Note: the PDK is modified. The flow below ran on IHP SG13G2 with a modified .lib file, in which the cells' delays, pin capacitances and power were randomly rescaled. The results are therefore not those of the original IHP SG13G2. The other PDK files (.lef, .gds, wire RC) are unchanged.

## src/rtl/log2_pipe_pkg.sv

```systemverilog
// Shared types and helpers for the pipelined floor/ceil log2 unit.
// The LOG2_PIPE_CEIL_EN macro enables ceil rounding in final_log().
package log2_pkg;

    // Payload fields are sized for the widest supported operand (128 bits).
    // Narrower builds leave the upper bits at zero, and synthesis removes them.
    localparam int MAX_LOG_W = 7;
    localparam int MAX_PAD   = 1 << MAX_LOG_W;

    typedef struct packed {
        logic                 valid;
        logic [MAX_LOG_W-1:0] res;
        logic [MAX_PAD-1:0]   win;
        logic                 zero;
        logic                 npow2;
        logic                 ceil;
    } stage_t;

    function automatic int pad_width(input int width);
        return 1 << $clog2(width);
    endfunction

    function automatic logic [MAX_LOG_W:0] final_log(input stage_t p);
        logic [MAX_LOG_W:0] r;
        r = {1'b0, p.res};
`ifdef LOG2_PIPE_CEIL_EN
        if (p.ceil && p.npow2 && !p.zero) begin
            r = r + (MAX_LOG_W+1)'(1);
        end
`endif
        return r;
    endfunction

endpackage

```

## src/rtl/log2_pipe_if.sv

```systemverilog
// Operand/result handshake bundle for log2_pipe.
// The ceil_mode signal exists only when LOG2_PIPE_CEIL_EN is defined.
interface log2_pipe_if #(
    parameter int WIDTH = 8
);
    localparam int LOG_W = $clog2(WIDTH);

    logic             in_valid;
    logic             in_ready;
    logic [WIDTH-1:0] in_data;
`ifdef LOG2_PIPE_CEIL_EN
    logic             ceil_mode;
`endif
    logic             out_valid;
    logic             out_ready;
    logic [LOG_W:0]   out_log;
    logic             out_zero;
    logic             busy;

`ifdef LOG2_PIPE_CEIL_EN
    modport master (
        output in_valid, in_data, ceil_mode, out_ready,
        input  in_ready, out_valid, out_log, out_zero, busy
    );
    modport slave (
        input  in_valid, in_data, ceil_mode, out_ready,
        output in_ready, out_valid, out_log, out_zero, busy
    );
`else
    modport master (
        output in_valid, in_data, out_ready,
        input  in_ready, out_valid, out_log, out_zero, busy
    );
    modport slave (
        input  in_valid, in_data, out_ready,
        output in_ready, out_valid, out_log, out_zero, busy
    );
`endif

endinterface

```

## src/rtl/log2_pipe_stage.sv

```systemverilog
// One binary-search stage.  Stage K halves a window of 2^(LOG_W-K) bits
// and resolves result bit LOG_W-1-K.  It holds its payload while downstream stalls.
module log2_stage
    import log2_pkg::*;
#(
    parameter int LOG_W = 3,
    parameter int K     = 0
) (
    input  logic   clk,
    input  logic   rst_n,
    input  stage_t in_pl,
    input  logic   dn_ready,
    output logic   up_ready,
    output stage_t out_pl
);
    localparam int HALF = 1 << (LOG_W - K - 1);
    localparam int BIT  = LOG_W - 1 - K;
    localparam logic [MAX_PAD-1:0] LO_MASK = (MAX_PAD'(1) << HALF) - MAX_PAD'(1);

    logic   upper;
    stage_t nxt;

    assign up_ready = !out_pl.valid || dn_ready;

    // Bits above the current window are always zero, so a plain shift isolates the upper half.
    always_comb begin
        nxt     = in_pl;
        upper   = (in_pl.win >> HALF) != '0;
        nxt.win = upper ? (in_pl.win >> HALF) : (in_pl.win & LO_MASK);
        nxt.res = in_pl.res | (MAX_LOG_W'(upper) << BIT);
    end

    always_ff @(posedge clk or negedge rst_n) begin
        if (!rst_n) begin
            out_pl <= '0;
        end else if (up_ready) begin
            out_pl <= nxt;
        end
    end

endmodule

```

## src/rtl/log2_pipe.sv

```systemverilog
// Pipelined leading-one (floor log2) unit with valid/ready handshakes on both sides.
// When LOG2_PIPE_CEIL_EN is defined, a per-operand ceil_mode selects ceil rounding.
module log2_pipe
    import log2_pkg::*;
#(
    parameter int WIDTH = 8,
    parameter int LOG_W = $clog2(WIDTH)
) (
    input logic       clk,
    input logic       rst_n,
    log2_pipe_if.slave bus
);
    localparam int PAD = pad_width(WIDTH);

    stage_t             entry;
    stage_t             pl_q [LOG_W];
    logic [LOG_W:0]     rdy;
    logic [MAX_LOG_W:0] log_full;
    logic               busy_c;

    // The operand is zero-extended to the padded power-of-two width on entry.
    always_comb begin
        entry       = '0;
        entry.valid = bus.in_valid;
        entry.win   = MAX_PAD'(PAD'(bus.in_data));
        entry.zero  = bus.in_data == '0;
`ifdef LOG2_PIPE_CEIL_EN
        entry.npow2 = (bus.in_data & (bus.in_data - WIDTH'(1))) != '0;
        entry.ceil  = bus.ceil_mode;
`endif
    end

    assign rdy[LOG_W] = bus.out_ready;
    assign bus.in_ready = rdy[0];

    for (genvar k = 0; k < LOG_W; k++) begin : g_stage
        stage_t stage_in;
        if (k == 0) begin : g_first
            assign stage_in = entry;
        end else begin : g_rest
            assign stage_in = pl_q[k-1];
        end
        log2_stage #(
            .LOG_W (LOG_W),
            .K     (k)
        ) u_stage (
            .clk      (clk),
            .rst_n    (rst_n),
            .in_pl    (stage_in),
            .dn_ready (rdy[k+1]),
            .up_ready (rdy[k]),
            .out_pl   (pl_q[k])
        );
    end

    always_comb begin
        busy_c = 1'b0;
        for (int k = 0; k < LOG_W; k++) begin
            busy_c = busy_c | pl_q[k].valid;
        end
    end

    assign log_full      = final_log(pl_q[LOG_W-1]);
    assign bus.out_log   = (LOG_W+1)'(log_full);
    assign bus.out_zero  = pl_q[LOG_W-1].zero;
    assign bus.out_valid = pl_q[LOG_W-1].valid;
    assign bus.busy      = busy_c;

endmodule

```

## src/flat_wrapper.sv

```systemverilog
// flat-port wrapper written by rule: the top's interface ports become plain ports
module log2_pipe_flat import log2_pkg::*;
#(
    parameter int WIDTH = 8,
    parameter int LOG_W = $clog2(WIDTH)
)
  (clk, rst_n, bus_in_valid, bus_in_data, bus_out_ready, bus_in_ready, bus_out_valid, bus_out_log, bus_out_zero, bus_busy);
  log2_pipe_if #(.WIDTH(WIDTH)) bus_i ();
  input logic clk;
  input logic rst_n;
  input wire logic [$bits(bus_i.in_valid)-1:0] bus_in_valid;
  input wire logic [$bits(bus_i.in_data)-1:0] bus_in_data;
  input wire logic [$bits(bus_i.out_ready)-1:0] bus_out_ready;
  output wire logic [$bits(bus_i.in_ready)-1:0] bus_in_ready;
  output wire logic [$bits(bus_i.out_valid)-1:0] bus_out_valid;
  output wire logic [$bits(bus_i.out_log)-1:0] bus_out_log;
  output wire logic [$bits(bus_i.out_zero)-1:0] bus_out_zero;
  output wire logic [$bits(bus_i.busy)-1:0] bus_busy;
  assign bus_i.in_valid = bus_in_valid;
  assign bus_i.in_data = bus_in_data;
  assign bus_i.out_ready = bus_out_ready;
  assign bus_in_ready = bus_i.in_ready;
  assign bus_out_valid = bus_i.out_valid;
  assign bus_out_log = bus_i.out_log;
  assign bus_out_zero = bus_i.out_zero;
  assign bus_busy = bus_i.busy;
  log2_pipe #(.WIDTH(WIDTH), .LOG_W(LOG_W)) u_core (.clk(clk), .rst_n(rst_n), .bus(bus_i));
endmodule
```

## config.mk

```make
export PLATFORM = ihp-sg13g2
export DESIGN_NAME = log2_pipe_flat
export DESIGN_NICKNAME = d
export VERILOG_FILES = /design/src/rtl/log2_pipe_pkg.sv /design/src/rtl/log2_pipe_if.sv /design/src/rtl/log2_pipe_stage.sv /design/src/rtl/log2_pipe.sv /design/src/flat_wrapper.sv
export SDC_FILE = /design/constraint.sdc
export NUM_CORES = 1
export LEC_CHECK = 0
export BUFFER_PORTS_ARGS = -buffer_cell sg13g2_buf_2
export CAP_MARGIN = 25
export CELL_PAD_IN_SITES_DETAIL_PLACEMENT = 1
export CELL_PAD_IN_SITES_GLOBAL_PLACEMENT = 2
export CORE_AREA = 24 24 87 90
export DETAILED_ROUTE_END_ITERATION = 12
export DIE_AREA = 0 0 111 114
export GPL_ROUTABILITY_DRIVEN = 0
export LIB_FILES = /design/modified/sg13g2_stdcell_typ_1p20V_25C.lib
export PLACE_DENSITY_LB_ADDON = 0.3
export SYNTH_ARGS = -nofsm -noshare
export SYNTH_HDL_FRONTEND = slang
export SYNTH_SLANG_ARGS = --single-unit
export TNS_END_PERCENT = 1
```

## constraint.sdc

```tcl
create_clock -name clk -period 2.2 [get_ports clk]
set_input_delay 0.44 -clock clk [delete_from_list [all_inputs] [get_ports clk]]
set_output_delay 0.44 -clock clk [all_outputs]
set_load 0.1 [all_outputs]
```

## ihp-sg13g2_excerpts/config.mk

```make
# Excerpt of ihp-sg13g2/config.mk
# The design's config.mk overrides what is set with ?=.
export DONT_USE_CELLS += \
sg13g2_lgcp_1 \
sg13g2_sighold \
sg13g2_slgcp_1 \
sg13g2_dfrbp_2
export IO_PLACER_V ?= Metal2
export IO_PLACER_H ?= Metal3
export CORE_MARGIN ?= 17.5
export PLACE_DENSITY ?= 0.65
export MIN_ROUTING_LAYER    ?= Metal2
export MAX_ROUTING_LAYER    ?= Metal5
```

## ihp-sg13g2_excerpts/tech.lef

```lef
# Excerpt of ihp-sg13g2/lef/sg13g2_tech.lef
LAYER Metal2
  TYPE ROUTING ;
  DIRECTION VERTICAL ;
  PITCH 0.48 ;
  WIDTH 0.20 ;
END Metal2
LAYER Metal3
  TYPE ROUTING ;
  DIRECTION HORIZONTAL ;
  PITCH 0.42 ;
  WIDTH 0.20 ;
END Metal3
LAYER Metal4
  TYPE ROUTING ;
  DIRECTION VERTICAL ;
  PITCH 0.48 ;
  WIDTH 0.20 ;
END Metal4
LAYER Metal5
  TYPE ROUTING ;
  DIRECTION HORIZONTAL ;
  PITCH 0.42 ;
  WIDTH 0.20 ;
END Metal5
# Excerpt of ihp-sg13g2/lef/sg13g2_stdcell.lef
SITE CoreSite
  CLASS CORE ;
  SIZE 0.48 BY 3.78 ;
END CoreSite
```

## ihp-sg13g2_excerpts/setRC.tcl

```tcl
# Excerpt of ihp-sg13g2/setRC.tcl
# kohm/um and pF/um, for estimates until the routed wires are extracted.
set_layer_rc -layer Metal2 -resistance 2.53519E-03 -capacitance 1.69121E-04
set_layer_rc -layer Metal3 -resistance 1.54329E-03 -capacitance 1.82832E-04
set_layer_rc -layer Metal4 -resistance 6.31424E-04 -capacitance 1.66454E-04
set_layer_rc -layer Metal5 -resistance 6.84051E-04 -capacitance 8.57431E-05
set_wire_rc -signal -resistance 2.07259E-03 -capacitance 1.73072E-04
set_wire_rc -clock -resistance 2.48603E-03 -capacitance 1.44812E-04
```

## ihp-sg13g2_excerpts/modified/cells.lib

```liberty
/* Modified .lib (not the original IHP SG13G2 values) */
/* Excerpt of the modified library that the flow read. It holds, for a selection of cell families,
   the type with the most total area after synthesis (run 1). Some cells of the worst setup path
   after layout (run 1) are included. Some of that path's arcs have their delay table, with only the
   index points near the path's slews and loads. The other tables are samples, cut to their first
   index points. Everything else is left out. */
/* /design/modified/sg13g2_stdcell_typ_1p20V_25C.lib (modified) */
library (sg13g2_stdcell_typ_1p20V_25C) {
  delay_model : table_lookup;
  capacitive_load_unit (1,pf);
  leakage_power_unit : "1pW";
  time_unit : "1ns";
  voltage_unit : "1V";
  nom_voltage : 1.2;
  power_lut_template (POWER_7x7ds1) {
    variable_1 : input_transition_time;
    variable_2 : total_output_net_capacitance;
  }
  lu_table_template (TIMING_DELAY_7x7ds1) {
    variable_1 : input_net_transition;
    variable_2 : total_output_net_capacitance;
  }
  power_lut_template (passive_POWER_7x1ds1) {
    variable_1 : input_transition_time;
  }
  cell (sg13g2_a21o_1) {
    area : 12.7008;
    cell_leakage_power : 460.641;
    pin (X) {
      direction : "output";
      function : "((A1*A2)+B1)";
      timing () {
        related_pin : "A1";
        timing_sense : positive_unate;
        timing_type : combinational;
        cell_rise (TIMING_DELAY_7x7ds1) {
          index_1 ("0.0186, 0.0966");
          index_2 ("0.001, 0.0234, 0.039");
          values ( \
            "0.101769, 0.19084, 0.246296", \
            "0.14697, 0.236198, 0.291628" \
          );
        }
      }
      internal_power () {
        related_pin : "B1";
        rise_power (POWER_7x7ds1) {
          index_1 ("0.0186, 0.0966");
          index_2 ("0.001, 0.0234, 0.039");
          values ( \
            "0.00736944, 0.00786012, 0.00786181", \
            "0.00694963, 0.00736607, 0.00752418" \
          );
        }
      }
    }
    pin (A1) {
      direction : "input";
      capacitance : 0.00315239;
    }
    pin (A2) {
      direction : "input";
      capacitance : 0.00325651;
    }
    pin (B1) {
      direction : "input";
      capacitance : 0.00305269;
    }
  }
  cell (sg13g2_and2_1) {
    area : 9.072;
    cell_leakage_power : 280.724;
    pin (X) {
      direction : "output";
      function : "(A*B)";
      timing () {
        related_pin : "A";
        timing_sense : positive_unate;
        timing_type : combinational;
        cell_rise (TIMING_DELAY_7x7ds1) {
          index_1 ("0.0186, 0.0966, 0.174");
          index_2 ("0.001, 0.0234, 0.039");
          values ( \
            "0.0590048, 0.120223, 0.159119", \
            "0.0876536, 0.149738, 0.188566", \
            "0.106454, 0.169274, 0.208303" \
          );
        }
      }
    }
    pin (A) {
      direction : "input";
      capacitance : 0.00292394;
    }
    pin (B) {
      direction : "input";
      capacitance : 0.00291654;
    }
  }
  cell (sg13g2_buf_1) {
    area : 7.2576;
    cell_leakage_power : 244.904;
    pin (X) {
      direction : "output";
      function : "A";
    }
    pin (A) {
      direction : "input";
      capacitance : 0.00233129;
    }
  }
  cell (sg13g2_buf_2) {
    area : 9.072;
    pin (X) {
      direction : "output";
      function : "A";
      timing () {
        related_pin : "A";
        timing_sense : positive_unate;
        timing_type : combinational;
        cell_fall (TIMING_DELAY_7x7ds1) {
          index_1 ("0.0186, 0.0966, 0.174");
          index_2 ("0.001, 0.0468, 0.078, 0.1296");
          values ( \
            "0.0750887, 0.150759, 0.193978, 0.264678", \
            "0.119714, 0.196983, 0.240308, 0.310964", \
            "0.149054, 0.228666, 0.272178, 0.342822" \
          );
        }
      }
    }
    pin (A) {
      direction : "input";
      capacitance : 0.00269784;
    }
  }
  cell (sg13g2_dfrbpq_1) {
    area : 48.9888;
    cell_leakage_power : 913.824;
    pin (Q) {
      direction : "output";
      function : "IQ";
      timing () {
        related_pin : "CLK";
        timing_sense : non_unate;
        timing_type : rising_edge;
        cell_rise (TIMING_DELAY_7x7ds1) {
          index_1 ("0.0186, 0.0966, 0.174");
          index_2 ("0.001, 0.0234");
          values ( \
            "0.159438, 0.225987", \
            "0.197761, 0.264896", \
            "0.223943, 0.290955" \
          );
        }
      }
    }
    pin (CLK) {
      direction : "input";
      capacitance : 0.00354519;
      internal_power () {
        rise_power (passive_POWER_7x1ds1) {
          index_1 ("0.0186, 0.0966");
          values ( \
            "0.00916884, 0.00884821" \
          );
        }
      }
    }
    pin (D) {
      direction : "input";
      capacitance : 0.00181711;
    }
    pin (RESET_B) {
      direction : "input";
      capacitance : 0.00651092;
    }
    ff (IQ,IQN) {
      clear : "RESET_B'";
      clocked_on : "CLK";
      next_state : "D";
    }
  }
  cell (sg13g2_inv_1) {
    area : 5.4432;
    cell_leakage_power : 132.937;
    pin (Y) {
      direction : "output";
      function : "!(A)";
      timing () {
        related_pin : "A";
        timing_sense : negative_unate;
        timing_type : combinational;
        cell_rise (TIMING_DELAY_7x7ds1) {
          index_1 ("0.0186, 0.0966, 0.174");
          index_2 ("0.001, 0.0234, 0.039");
          values ( \
            "0.0224155, 0.0925376, 0.139669", \
            "0.0434184, 0.138843, 0.187853", \
            "0.0539106, 0.175523, 0.230248" \
          );
        }
      }
    }
    pin (A) {
      direction : "input";
      capacitance : 0.00381371;
    }
  }
  cell (sg13g2_mux2_1) {
    area : 18.144;
    cell_leakage_power : 403.996;
    pin (X) {
      direction : "output";
      function : "(!S*A0)+(S*A1)";
      timing () {
        related_pin : "A0";
        timing_sense : positive_unate;
        timing_type : combinational;
        cell_rise (TIMING_DELAY_7x7ds1) {
          index_1 ("0.0186, 0.0966, 0.174");
          index_2 ("0.001, 0.0234, 0.039");
          values ( \
            "0.0909821, 0.172309, 0.223429", \
            "0.13188, 0.213591, 0.264821", \
            "0.159711, 0.24245, 0.293845" \
          );
        }
      }
      internal_power () {
        related_pin : "S";
        rise_power (POWER_7x7ds1) {
          index_1 ("0.0186, 0.0966");
          index_2 ("0.001, 0.0234");
          values ( \
            "0.0087137, 0.00907908", \
            "0.00862601, 0.00897286" \
          );
        }
      }
    }
    pin (A0) {
      direction : "input";
      capacitance : 0.00275274;
    }
    pin (A1) {
      direction : "input";
      capacitance : 0.00285576;
    }
    pin (S) {
      direction : "input";
      capacitance : 0.00499981;
    }
  }
  cell (sg13g2_nand2b_1) {
    area : 9.072;
    cell_leakage_power : 295.821;
    pin (Y) {
      direction : "output";
      function : "!(!A_N*B)";
    }
    pin (A_N) {
      direction : "input";
      capacitance : 0.0024664;
    }
    pin (B) {
      direction : "input";
      capacitance : 0.00332791;
    }
  }
  cell (sg13g2_nand2b_2) {
    area : 14.5152;
    pin (Y) {
      direction : "output";
      function : "!(!A_N*B)";
      timing () {
        related_pin : "A_N";
        timing_sense : positive_unate;
        timing_type : combinational;
        cell_fall (TIMING_DELAY_7x7ds1) {
          index_1 ("0.0186, 0.0966, 0.174");
          index_2 ("0.001, 0.0468");
          values ( \
            "0.0656866, 0.146822", \
            "0.0954619, 0.176772", \
            "0.11586, 0.198171" \
          );
        }
      }
    }
    pin (A_N) {
      direction : "input";
      capacitance : 0.00241965;
    }
    pin (B) {
      direction : "input";
      capacitance : 0.00617723;
    }
  }
  cell (sg13g2_nor4_2) {
    area : 21.7728;
    cell_leakage_power : 383.107;
    pin (Y) {
      direction : "output";
      function : "!(A+B+C+D)";
      timing () {
        related_pin : "A";
        timing_sense : negative_unate;
        timing_type : combinational;
        cell_rise (TIMING_DELAY_7x7ds1) {
          index_1 ("0.0186, 0.0966, 0.174");
          index_2 ("0.001, 0.0468");
          values ( \
            "0.141229, 0.490365", \
            "0.173558, 0.523392", \
            "0.194709, 0.548201" \
          );
        }
      }
    }
    pin (A) {
      direction : "input";
      capacitance : 0.00783208;
    }
    pin (B) {
      direction : "input";
      capacitance : 0.00777534;
    }
    pin (C) {
      direction : "input";
      capacitance : 0.007714;
    }
    pin (D) {
      direction : "input";
      capacitance : 0.0075262;
    }
  }
  cell (sg13g2_o21ai_1) {
    area : 9.072;
    cell_leakage_power : 267.21;
    pin (Y) {
      direction : "output";
      function : "!((A1+A2)*B1)";
      timing () {
        related_pin : "A1";
        timing_sense : negative_unate;
        timing_type : combinational;
        cell_rise (TIMING_DELAY_7x7ds1) {
          index_1 ("0.0186, 0.0966, 0.174");
          index_2 ("0.001, 0.0234");
          values ( \
            "0.051468, 0.172193", \
            "0.0734182, 0.197145", \
            "0.0876907, 0.218499" \
          );
        }
      }
    }
    pin (A1) {
      direction : "input";
      capacitance : 0.00323669;
    }
    pin (A2) {
      direction : "input";
      capacitance : 0.00320698;
    }
    pin (B1) {
      direction : "input";
      capacitance : 0.00308124;
    }
  }
  cell (sg13g2_or2_1) {
    area : 9.072;
    pin (X) {
      direction : "output";
      function : "(A+B)";
      timing () {
        related_pin : "A";
        timing_sense : positive_unate;
        timing_type : combinational;
        cell_fall (TIMING_DELAY_7x7ds1) {
          index_1 ("0.0186, 0.0966");
          index_2 ("0.001, 0.0234, 0.039");
          values ( \
            "0.11591, 0.19672, 0.241755", \
            "0.15261, 0.234448, 0.279523" \
          );
        }
      }
    }
    pin (A) {
      direction : "input";
      capacitance : 0.0033575;
    }
    pin (B) {
      direction : "input";
      capacitance : 0.00312408;
    }
  }
  cell (sg13g2_or3_1) {
    area : 12.7008;
    cell_leakage_power : 235.311;
    pin (X) {
      direction : "output";
      function : "(A+B+C)";
    }
    pin (A) {
      direction : "input";
      capacitance : 0.00352815;
    }
    pin (B) {
      direction : "input";
      capacitance : 0.00343758;
    }
    pin (C) {
      direction : "input";
      capacitance : 0.00326819;
    }
  }
  cell (sg13g2_tielo) {
    area : 7.2576;
    cell_leakage_power : 105.862;
    pin (L_LO) {
      direction : "output";
      function : "0";
    }
  }
}
```

The following results are with the modified .lib, not the original.
# == After elaboration in Yosys (flattened, before gate mapping) ==
# Index checks and enable logic that the tools add are counted.
# totals
register_bits,270
latch_bits,0
ram_bits,0
mem_bits_ro,0
inputBits,12
output_inout_bits,8
wordCells,27
mem_count,0
# op_classes
add_sub_neg,0
n_mul,0
div,0
magnitude_cmp,0
n_eq_ne,0
shift,0
mux,2
n_bitwise,4
reduce_logical,10
# ops
cell,n
$reduce_bool 128->1,3
$mux 126,1
$logic_not 8->1,1
$mux 4,1
$logic_not 1->1,3
$logic_or 1x1->1,3
$or 3x1->3,1
$or 3x2->3,1
$or 1x1->1,2

# == Logic depth before layout (Yosys ltp) ==
# Gate-level depths: netlist (run 1).
# depth
depth_word,4
depth_mapped,4
depth_no_buf,3

# == Cells and area by module ==
# A second synthesis (run 1) with hierarchy kept.
# hier_totals
hier_cells,1038
hier_area_um2,30383.7
# modules_own_cells
mod,instances,cells_each,area_each_um2,seq_area_each_um2
log2_stage (u_core.g_stage[2].u_stage),1,341,10213.2,6760.5
log2_stage (u_core.g_stage[1].u_stage),1,343,10176.9,6711.5
log2_stage (u_core.g_stage[0].u_stage),1,349,9921.0,6613.5
log2_pipe,1,5,72.6,0.0

# == Worst setup path before layout (run 1) ==
# OpenSTA, ideal clock, no wires.
# synth_timing
path_type,register to output
from,register u_core.g_stage[2].u_stage.out_pl[138] in the netlist's numbering
to,output bus_busy
arrival_time_ns,1.038
required_time_ns,1.760
slack_ns,0.722
stages_incl_launch_ff,2
n_path_buf,0
path_cell_list,dfrbpq_1 -> or3_1
# synth_via
elab_chain_len,1
# synth_lines
item,line_no,source
from (decl),log2_pipe_stage.sv:14,output stage_t out_pl
from (signal assigned),log2_pipe_stage.sv:37,out_pl <= nxt;
$or 1x1->1,log2_pipe.sv:59,busy_c = busy_c | pl_q[k].valid;
to (decl),flat_wrapper.sv:18,output wire logic [$bits(bus_i.busy)-1:0] bus_busy;
# No other way between the ends.

# == Worst setup path after layout (run 1) ==
# layout_timing
from,input bus_out_ready
to,output bus_in_ready
# layout_via
elab_chain_len,3
# layout_lines
item,line_no,source
from (decl),flat_wrapper.sv:13,input wire logic [$bits(bus_i.out_ready)-1:0] bus_out_ready;
$logic_or 1x1->1 (3 in a row),log2_pipe_stage.sv:23,assign up_ready = !out_pl.valid || dn_ready;
to (decl),flat_wrapper.sv:14,output wire logic [$bits(bus_i.in_ready)-1:0] bus_in_ready;
# No other way between the ends.

# == Use of the excerpt's cells after synthesis (run 1) ==
# synth_cells_by_type
lib_cell,n,area_um2
dfrbpq_1,16,783.8
mux2_1,11,199.6
a21o_1,3,38.1
nand2b_1,3,27.2
nor4_2,1,21.8
o21ai_1,2,18.1
inv_1,3,16.3
buf_1,2,14.5
nand2b_2,1,14.5
or3_1,1,12.7
and2_1,1,9.1
or2_1,1,9.1
tielo,1,7.3
types not in the excerpt (6),7,70.8
all cells,53,1242.9

# == Cell delays on the worst setup path of the routed design (run 1) ==
# Extracted parasitics: loads include the wires, and delays are computed at the effective capacitance, not at the whole load.
# layout_path_start
path_type,input to output
input_arrival_ns,0.4400
# layout_path_arcs
lib_cell,pins,edge_in_out,input_wire_delay_ns,input_slew_ns,output_load_pF,arc_delay_ns
buf_2,A->X,fall->fall,0.0001,0.0002,0.0072,0.0747
nand2b_2,A_N->Y,fall->fall,0.0001,0.0289,0.0329,0.1259
or2_1,A->X,fall->fall,0.0003,0.0916,0.0386,0.2753
buf_2,A->X,fall->fall,0.0006,0.1618,0.1030,0.3000
# layout_path_end
arrival_time_ns,1.2190
required_time_ns,1.7600
slack_ns,0.5410

The following results are with the modified .lib, not the original.
==> results.yml, run 1 <==
flow_run:
  max_cap_violations: 0
final_layout:
  diodes: 0
  final_net_count: 89
  final_cell_mix: "23 x buf_2, 16 x dfrbpq_1, 11 x mux2_1"
  drive_gt1_share_pct: 33.3
  largest_registers: "u_core.g_stage.u_stage.out_pl: 16 flops"
  largest-register: "u_core.g_stage.u_stage.out_pl"
  final_common_cell: "buf_2"
  area_growth_pct: 15.6
  largest_reg_flops: 16
  fin_area_um2: 1440
cts:
  clk_latency_ns: 0.23
  clockBufferDepth: 2
  cts_sinks: 16
  cts_setup_buffers: 0
  hold_buffers: 0
  numCtsBuffers: 5
  h-tree-depth: 2
  cts_resized: 0
  cts_root_buf: "buf_2"
  cts_tree: "built"
  cts.clk_slew.worst_paths_ns: 0.06
grt:
  metal3_usage_pct: 4.43
  grt_first_pass_wirelength_um: 3200
  overflow: 0
  grt_max_degree: 9
  antenna_found_initial: 0
  grt_usage_pct: 2.56
  grtUsagemetal4_pct: 0
  use_metal2_pct: 6.02
  top_usage_layer: "Metal2"
  grt_pass1_vias: 472
timing:
  clock_skew_ns: 0.00111
  drv_fanout: 0
  worst_pin_slew_ns: 0.314
  grt_setup_unrepaired: "false"
  max_slew_margin_pct: 87.5
  hold_viol_final: 0
  slew_viol_final: 0
  post-route-period-util_pct: 75.4
  fin_crit_ns: 1.66
  setup_tns_ns: 0
  finalSetupViolations: 0
  fmax_ghz: 0.603
critical_path:
  cp-start-kind: "input pin"
  path_cells: "buf_2 > nand2b_2 > or2_1 > buf_2"
  crit_family: "simple AND/OR/NAND/NOR gates"
  crit_top_cell: "buf_2"
  cp_max_fo: 7
  path_buf_inv: 2
  worstPathArrival_ns: 1.22
  path_class: "in -> out"
  slowest_stage: "buf_2"
  worstSetupEndpointType: "output port"
  cp.required_ns: 1.76
  max_stage_delay_ns: 0.30
floorplan:
  tap_cells: 0
  row_count: 16
  fp.dieW_um: 111
  dieArea_um2: 12700
  initial_utilization_pct: 32.7
  io_pins: 20
  core_um2: 3800
  die-height_um: 114
yosys:
  synth_cell_types: 19
  synthSimpleGateAreaFrac_pct: 10.7
  synth_area_leaders: "dfrbpq_1 63%, mux2_1 16%, a21o_1 3.1%"
  synth-compound-area-share_pct: 5.99
  syn-cell-area_um2: 1240
  synthMuxAreaShare_pct: 16.1
  syn_inst: 53
  yosysSeqAreaShare_pct: 63.1
  synth_comb_area_leader: "multiplexers"
  syn-num-nets: 65
  synth.largest_area_cell: "dfrbpq_1"
  synth_xor_area_share_pct: 0
  syn_avg_cell_area_um2: 23.5
  ys_warn_count: 1
  synth_top_cell_area_share_pct: 63.1
  synth-seq-cells: 16
status:
  status: "finished, final reports clean"
detailed_routing:
  viasPerCell: 5.61
  vias: 421
  routedWlPerCell_um: 28.0
  drt_wl_total_um: 2100
  ant_nets: 0
  drtIter0Drc: 14
  drc: 0
  dr.pass1.iters: 4
place:
  port_buffers: 18
  placed_area_um2: 1390
  dpl.hpwl_um: 1750
pwr:
  finalPower_uw: 570
  power_density_nw_per_um2: 397
  irDropWorstVdd_v: 0.00200
  p_leak_nw: 273
worst_hold_path:
  hold_path.class: "reg -> reg"
==> synth_stat cells <==
| cell | number |
|---|---|
| nand2b_1 | 3 |
| and2_1 | 1 |
| nor2_1 | 1 |
| a21oi_1 | 2 |
| inv_1 | 3 |
| tielo | 1 |
| or2_1 | 1 |
| o21ai_1 | 2 |
| buf_4 | 1 |
| dfrbpq_1 | 16 |
| a21o_1 | 3 |
| nand2b_2 | 1 |
| nand2_1 | 1 |
| nor4_1 | 1 |
| or3_1 | 1 |
| nor4_2 | 1 |
| buf_1 | 2 |
| mux2_1 | 11 |
| nand3b_1 | 1 |
==> per-stage QoR <==
stage               setup slack [ns]  hold WS [ns]  cells  utilization (%)
finish                         0.541         0.296     75             37.8
global route                   0.482         0.313     75             37.8
CTS                            0.512         0.299     75             37.8
detailed placement             0.514         0.280     70             36.6
global placement               0.519         0.278     70             36.6
floorplan                      0.722         0.266     53                -
==> area by class of cell <==
| type | count | area (µm²) |
|---|---|---|
| multi-input combinational | 30 | 406 |
| inverter | 3 | 16.3 |
| timing repair buffer | 20 | 178 |
| tie | 1 | 7.26 |
| clock buffer | 5 | 45.4 |
| sequential | 16 | 784 |
| fill | 269 | 2370 |
==> cells by family after synthesis <==
logic type             Yosys count
muxes                           11
and+or+nand+nor                 12
DFF                             16
other                            1
AOI/OAI and AO/OA                7
buffers and inverters            6
==> routing by layer <==
| metal | vias up | routed length, µm |
|---|---|---|
| Metal5 | - | 0 |
| Metal4 | 0 | 0 |
| Metal3 | 0 | 1070 |
| Metal2 | 186 | 1030 |
| Metal1 | 235 | - |
==> path summary, 6_finish.rpt <==
kind / cells after the start / endpoint / slack (ns) / start
worst min-delay path: 1 / u_core.g_stage[1].u_stage.out_pl[138]$_DFFE_PN0P_ / 0.30 / u_core.g_stage[0].u_stage.out_pl[138]$_DFFE_PN0P_
worst min register to register: 1 / u_core.g_stage[1].u_stage.out_pl[138]$_DFFE_PN0P_ / 0.30 / u_core.g_stage[0].u_stage.out_pl[138]$_DFFE_PN0P_
worst max register to register: 3 / u_core.g_stage[0].u_stage.out_pl[133]$_DFFE_PN0P_ / 1.27 / u_core.g_stage[2].u_stage.out_pl[138]$_DFFE_PN0P_
min in group asynchronous: 1 / u_core.g_stage[2].u_stage.out_pl[133]$_DFFE_PN0P_ / 0.40 / rst_n
worst max-delay path: 4 / bus_in_ready / 0.54 / bus_out_ready
max in group asynchronous: 2 / u_core.g_stage[1].u_stage.out_pl[2]$_DFFE_PN0P_ / 1.41 / rst_n
==> report_power, final <==
part | switching (mW) | internal [mW] | total [mW]
sequential | 0.0107 | 0.340 | 0.351
combinational | 0.0708 | 0.0343 | 0.105
clock | 0.0654 | 0.0489 | 0.115
total | 0.147 | 0.423 | 0.570
Note: power is estimated with default switching activity, not from simulation.
==> run 2, diff against run 1 <==
Clock period 2.2 ns to 1.6 ns, I/O delays scaled along.
The following results are with the modified .lib, not the original.
==> run 2 against run 1 <==
Net effect: cell count is 1.3% higher; die area stayed put; global-route usage is 0.21 points lower; worst hold slack worse by 0.058 ns; final area is 0.51% higher; sequential power is 37% higher; sequential share of layout area is 0.27 points lower; worst setup slack worse by 0.27 ns; utilization is 0.19 points higher; power is 38% higher; critical path type is now reg -> out; critical endpoint unchanged; largest cell class unchanged; largest power group unchanged.
==> results.yml, run 2 (synthesized netlist as in run 1, its figures left out) <==
status:
  status: "finished, final reports clean"
final_layout:
  final_net_count: 90
  diodes: 0
  final_common_cell: "buf_2"
  largest_registers: "u_core.g_stage.u_stage.out_pl: 16 flops"
  final_cell_mix: "23 x buf_2, 16 x dfrbpq_1, 11 x mux2_1"
  fin_area_um2: 1440
  largest_reg_flops: 16
  fillers: 271
  largest-register: "u_core.g_stage.u_stage.out_pl"
  multi_input_area_um2: 406
  drive_gt1_share_pct: 32.9
  regArea_um2: 784
  area_growth_pct: 16.2
critical_path:
  worstPathArrival_ns: 1.01
  cp_max_fo: 6
  r2r-start: "u_core.g_stage[2].u_stage.out_pl[138]$_DFFE_PN0P_"
  cp-start-kind: "flip-flop"
  max_stage_delay_ns: 0.25
  cp-startpoint: "u_core.g_stage[2].u_stage.out_pl[138]$_DFFE_PN0P_"
  path_class: "reg -> out"
  slowest_stage: "dfrbpq_1"
  ff2ff_path_depth: 4
  reg2reg_to: "u_core.g_stage[0].u_stage.out_pl[6]$_DFFE_PN0P_"
  r2r_setup_slack_ns: 0.58
  worstSetupEndpointType: "output port"
  path_cells: "nand2b_2 > or2_1 > buf_2"
  cp.required_ns: 1.28
worst_hold_path:
  hold_end: "u_core.g_stage[0].u_stage.out_pl[138]$_DFFE_PN0P_"
  hold_path.class: "in -> reg"
  min_from: "bus_in_valid"
  holdPathStages: 2
cts:
  h-tree-depth: 2
  cts_setup_buffers: 0
  cts_sinks: 16
  cts.clk_slew.worst_paths_ns: 0.07
  cts_root_buf: "buf_2"
  clockBufferDepth: 2
  clk_latency_ns: 0.23
  hold_buffers: 0
  numCtsBuffers: 5
  cts_tree: "built"
  cts_resized: 0
timing:
  slew_viol_final: 0
  worst_pin_slew_ns: 0.285
  post-route-period-util_pct: 83.1
  drv_fanout: 0
  fin_crit_ns: 1.33
  finalSetupViolations: 0
  max_slew_margin_pct: 88.6
  clock_skew_ns: 0.00435
  grt_setup_unrepaired: "false"
  fmax_ghz: 0.752
  setup_tns_ns: 0
  hold_viol_final: 0
detailed_routing:
  viasPerCell: 5.46
  dr_wl_metal3_um: 1070
  routedWlPerCell_um: 25.8
  dr.pass1.iters: 4
  vias: 415
  drt-metal2-wl_um: 887
  dr_wl_metal4_um: 0
  drtIter0Drc: 10
  drt_wl_total_um: 1960
  drc: 0
  ant_nets: 0
floorplan:
  dieArea_um2: 12700
  initial_utilization_pct: 32.7
  row_count: 16
  tap_cells: 0
  fp.dieW_um: 111
  die-height_um: 114
  io_pins: 20
  core_um2: 3800
place:
  placed_area_um2: 1400
  port_buffers: 18
  dpl.hpwl_um: 1640
grt:
  grt_pass1_vias: 479
  grt_first_pass_wirelength_um: 2970
  overflow: 0
  grt_usage_pct: 2.35
  antenna_found_initial: 0
  grt_max_degree: 8
flow_run:
  max_cap_violations: 0
pwr:
  power_density_nw_per_um2: 544
  p_leak_nw: 272
  irDropWorstVdd_v: 0.00213
-- run 2: cell types whose count changed in the layout (fill, tap and decap cells not counted) --
| cell | change |
|---|---|
| buf_1 | +1 |
-- run 2: critical path: cells and delay by family (launching register included) --
family	cells	cell delay (ns)
and+or+nand+nor	2	0.28
buffers and inverters	1	0.25
DFF	1	0.25
-- run 2: worst max-delay path by stage --
stage,endpoint,slack (ns),cells past startpoint
3_3_place_gp,bus_in_ready,0.32,4
2_1_floorplan,bus_busy,0.24,1
4_1_cts,bus_in_ready,0.24,3
3_5_place_dp,bus_in_ready,0.32,4
5_1_grt,bus_in_ready,0.18,3
6_report,bus_in_ready,0.27,3
-- run 2: per-layer routing --
layer | GRT usage, % | part of all wire, %
Metal3 | 4.63 | 55
Metal5 | 0 | 0
Metal4 | 0 | 0
Metal2 | 4.74 | 45
-- run 2: through the flow --
step / util [%] / std cells / hold slack (ns) / worst slack (ns) / power [mW]
2_1_floorplan: - / 53 / 0.266 / 0.242 / 0.597
3_3_place_gp: 36.8 / 71 / 0.278 / 0.321 / 0.636
3_5_place_dp: 36.8 / 71 / 0.283 / 0.316 / 0.637
4_1_cts: 38.0 / 76 / 0.231 / 0.241 / 0.793
5_1_grt: 38.0 / 76 / 0.213 / 0.179 / 0.821
6_report: 38.0 / 76 / 0.238 / 0.271 / 0.785
-- run 2: area by class of cell --
| class | instances | share of cell area, % |
|---|---|---|
| inverters | 3 | 1.13 |
| clock buffers | 5 | 3.14 |
| flip-flops and latches | 16 | 54.3 |
| multi-input cells | 30 | 28.1 |
| tie cells | 1 | 0.503 |
| repair buffers | 21 | 12.8 |
-- run 2: report_power, final --
| part | switching [mW] | total [mW] | internal [mW] |
|---|---|---|---|
| clock network | 0.0914 | 0.159 | 0.0673 |
| registers | 0.0141 | 0.481 | 0.467 |
| logic | 0.0972 | 0.145 | 0.0477 |
| total | 0.203 | 0.785 | 0.582 |
==> run 3, diff against run 2 <==
Clock period 1.6 ns to 1.4 ns, I/O delays scaled along.
The following results are with the modified .lib, not the original.
==> run 3 against run 2 <==
Net effect: sequential cell count is the same; sequential share of layout area unchanged; critical endpoint unchanged; utilization did not move; clock skew decreased by 0.0011 ns; power up 14%; first-iteration DRC count increased to 2.7 times the previous value; critical path type unchanged; largest power group unchanged; worst hold slack worse by 0.039 ns; highest routed layer unchanged; clock power is 13% higher; clock-buffer cell count unchanged; critical path depth is the same.
==> results.yml, run 3 (synthesized netlist as in run 1, its figures left out) <==
flow_run:
  max_cap_violations: 0
detailed_routing:
  vias: 421
  drtIter0Drc: 27
  dr.pass1.iters: 3
  drt_wl_total_um: 1970
  viasPerCell: 5.54
  drc: 0
  routedWlPerCell_um: 25.9
  ant_nets: 0
final_layout:
  drive_gt1_share_pct: 32.9
  fillers: 270
  diodes: 0
  area_growth_pct: 16.2
  final_common_cell: "buf_2"
  largest_reg_flops: 16
  largest-register: "u_core.g_stage.u_stage.out_pl"
  final_cell_mix: "23 x buf_2, 16 x dfrbpq_1, 11 x mux2_1"
  largest_registers: "u_core.g_stage.u_stage.out_pl: 16 flops"
  fin_area_um2: 1440
  final_net_count: 90
cts:
  clk_latency_ns: 0.23
  cts_root_buf: "buf_2"
  cts.clk_slew.worst_paths_ns: 0.06
  h-tree-depth: 2
  cts_setup_buffers: 0
  numCtsBuffers: 5
  cts_resized: 0
  hold_buffers: 0
  cts_tree: "built"
  clockBufferDepth: 2
  cts_sinks: 16
worst_hold_path:
  hold_path.class: "in -> reg"
critical_path:
  max_stage_delay_ns: 0.25
  path_depth: 3
  r2r-start: "u_core.g_stage[2].u_stage.out_pl[138]$_DFFE_PN0P_"
  ff2ff_path_depth: 4
  worstPathArrival_ns: 1.00
  cp_max_fo: 6
  cp.required_ns: 1.12
  cp-startpoint: "u_core.g_stage[2].u_stage.out_pl[138]$_DFFE_PN0P_"
  cp-start-kind: "flip-flop"
  crit_end: "bus_in_ready"
  reg2reg_to: "u_core.g_stage[0].u_stage.out_pl[6]$_DFFE_PN0P_"
  slowest_stage: "dfrbpq_1"
  path_cells: "nand2b_2 > or2_1 > buf_2"
  worstSetupEndpointType: "output port"
  path_class: "reg -> out"
  path_buf_inv: 1
  r2r_setup_slack_ns: 0.39
  crit_family: "simple AND/OR/NAND/NOR gates"
grt:
  grt_first_pass_wirelength_um: 3070
  grt_max_degree: 8
  grt_pass1_vias: 483
  overflow: 0
  grt_usage_pct: 2.41
  antenna_found_initial: 0
timing:
  finalSetupViolations: 0
  max_slew_margin_pct: 88.5
  drv_fanout: 0
  setup_tns_ns: 0
  grt_setup_unrepaired: "false"
  hold_viol_final: 0
  slew_viol_final: 0
  worst_pin_slew_ns: 0.289
  fin_crit_ns: 1.28
  clock_skew_ns: 0.00328
  fmax_ghz: 0.780
  post-route-period-util_pct: 91.6
floorplan:
  tap_cells: 0
  row_count: 16
  initial_utilization_pct: 32.7
  core_um2: 3800
  die-height_um: 114
  dieArea_um2: 12700
  fp.dieW_um: 111
  io_pins: 20
pwr:
  irDropWorstVdd_v: 0.00295
  power_density_nw_per_um2: 620
  p_leak_nw: 272
place:
  placed_area_um2: 1400
  dpl.hpwl_um: 1650
  port_buffers: 18
status:
  status: "finished, final reports clean"
-- run 3: cell counts in the layout (fill, tap and decap cells not counted) --
No cell type changed its count.
-- run 3: area by class of cell --
cell class	instances	area, µm²	share of cell area (%)
flip-flops and latches	16	784	54.3
multi-input cells	30	406	28.1
repair buffers	21	185	12.8
clock buffers	5	45.4	3.14
inverters	3	16.3	1.13
tie cells	1	7.26	0.503
-- run 3: power by group --
part | total (mW) | switching, mW | internal, mW
Clock | 0.179 | 0.102 | 0.0768
Sequential | 0.551 | 0.0165 | 0.534
Combinational | 0.166 | 0.111 | 0.0545
-- run 3: worst min path at each step --
stage	startpoint	end	slack [ns]	depth (start not counted)
finish	bus_in_valid	u_core.g_stage[0].u_stage.out_pl[138]$_DFFE_PN0P_	0.20	2
global route	bus_in_valid	u_core.g_stage[0].u_stage.out_pl[138]$_DFFE_PN0P_	0.18	2
CTS	bus_in_valid	u_core.g_stage[0].u_stage.out_pl[138]$_DFFE_PN0P_	0.19	2
detailed placement	u_core.g_stage[0].u_stage.out_pl[138]$_DFFE_PN0P_	u_core.g_stage[1].u_stage.out_pl[138]$_DFFE_PN0P_	0.28	1
global placement	u_core.g_stage[0].u_stage.out_pl[138]$_DFFE_PN0P_	u_core.g_stage[1].u_stage.out_pl[138]$_DFFE_PN0P_	0.28	1
floorplan	u_core.g_stage[0].u_stage.out_pl[138]$_DFFE_PN0P_	u_core.g_stage[1].u_stage.out_pl[138]$_DFFE_PN0P_	0.27	1
-- run 3: worst register-to-register path: stages (launching register included) --
cell,delay [ns]
dfrbpq_1,0.25
nand2b_2,0.10
or2_1,0.18
buf_1,0.18
mux2_1,0.19
-- run 3: per-stage QoR --
stage	power [mW]	setup slack (ns)	util, %	hold WS, ns	cells
2_1_floorplan	0.682	0.0816	-	0.266	53
3_3_place_gp	0.727	0.201	36.8	0.278	71
3_5_place_dp	0.728	0.193	36.8	0.284	71
4_1_cts	0.905	0.0808	38.0	0.194	76
5_1_grt	0.939	0.0105	38.0	0.178	76
6_report	0.895	0.118	38.0	0.199	76
-- run 3: per-layer routing --
metal	up-vias	GRT usage, %	wire length [µm]
Metal2	180	5.28	903
Metal1	241	-	-
Metal5	-	0	0
Metal3	0	4.43	1070
Metal4	0	0	0
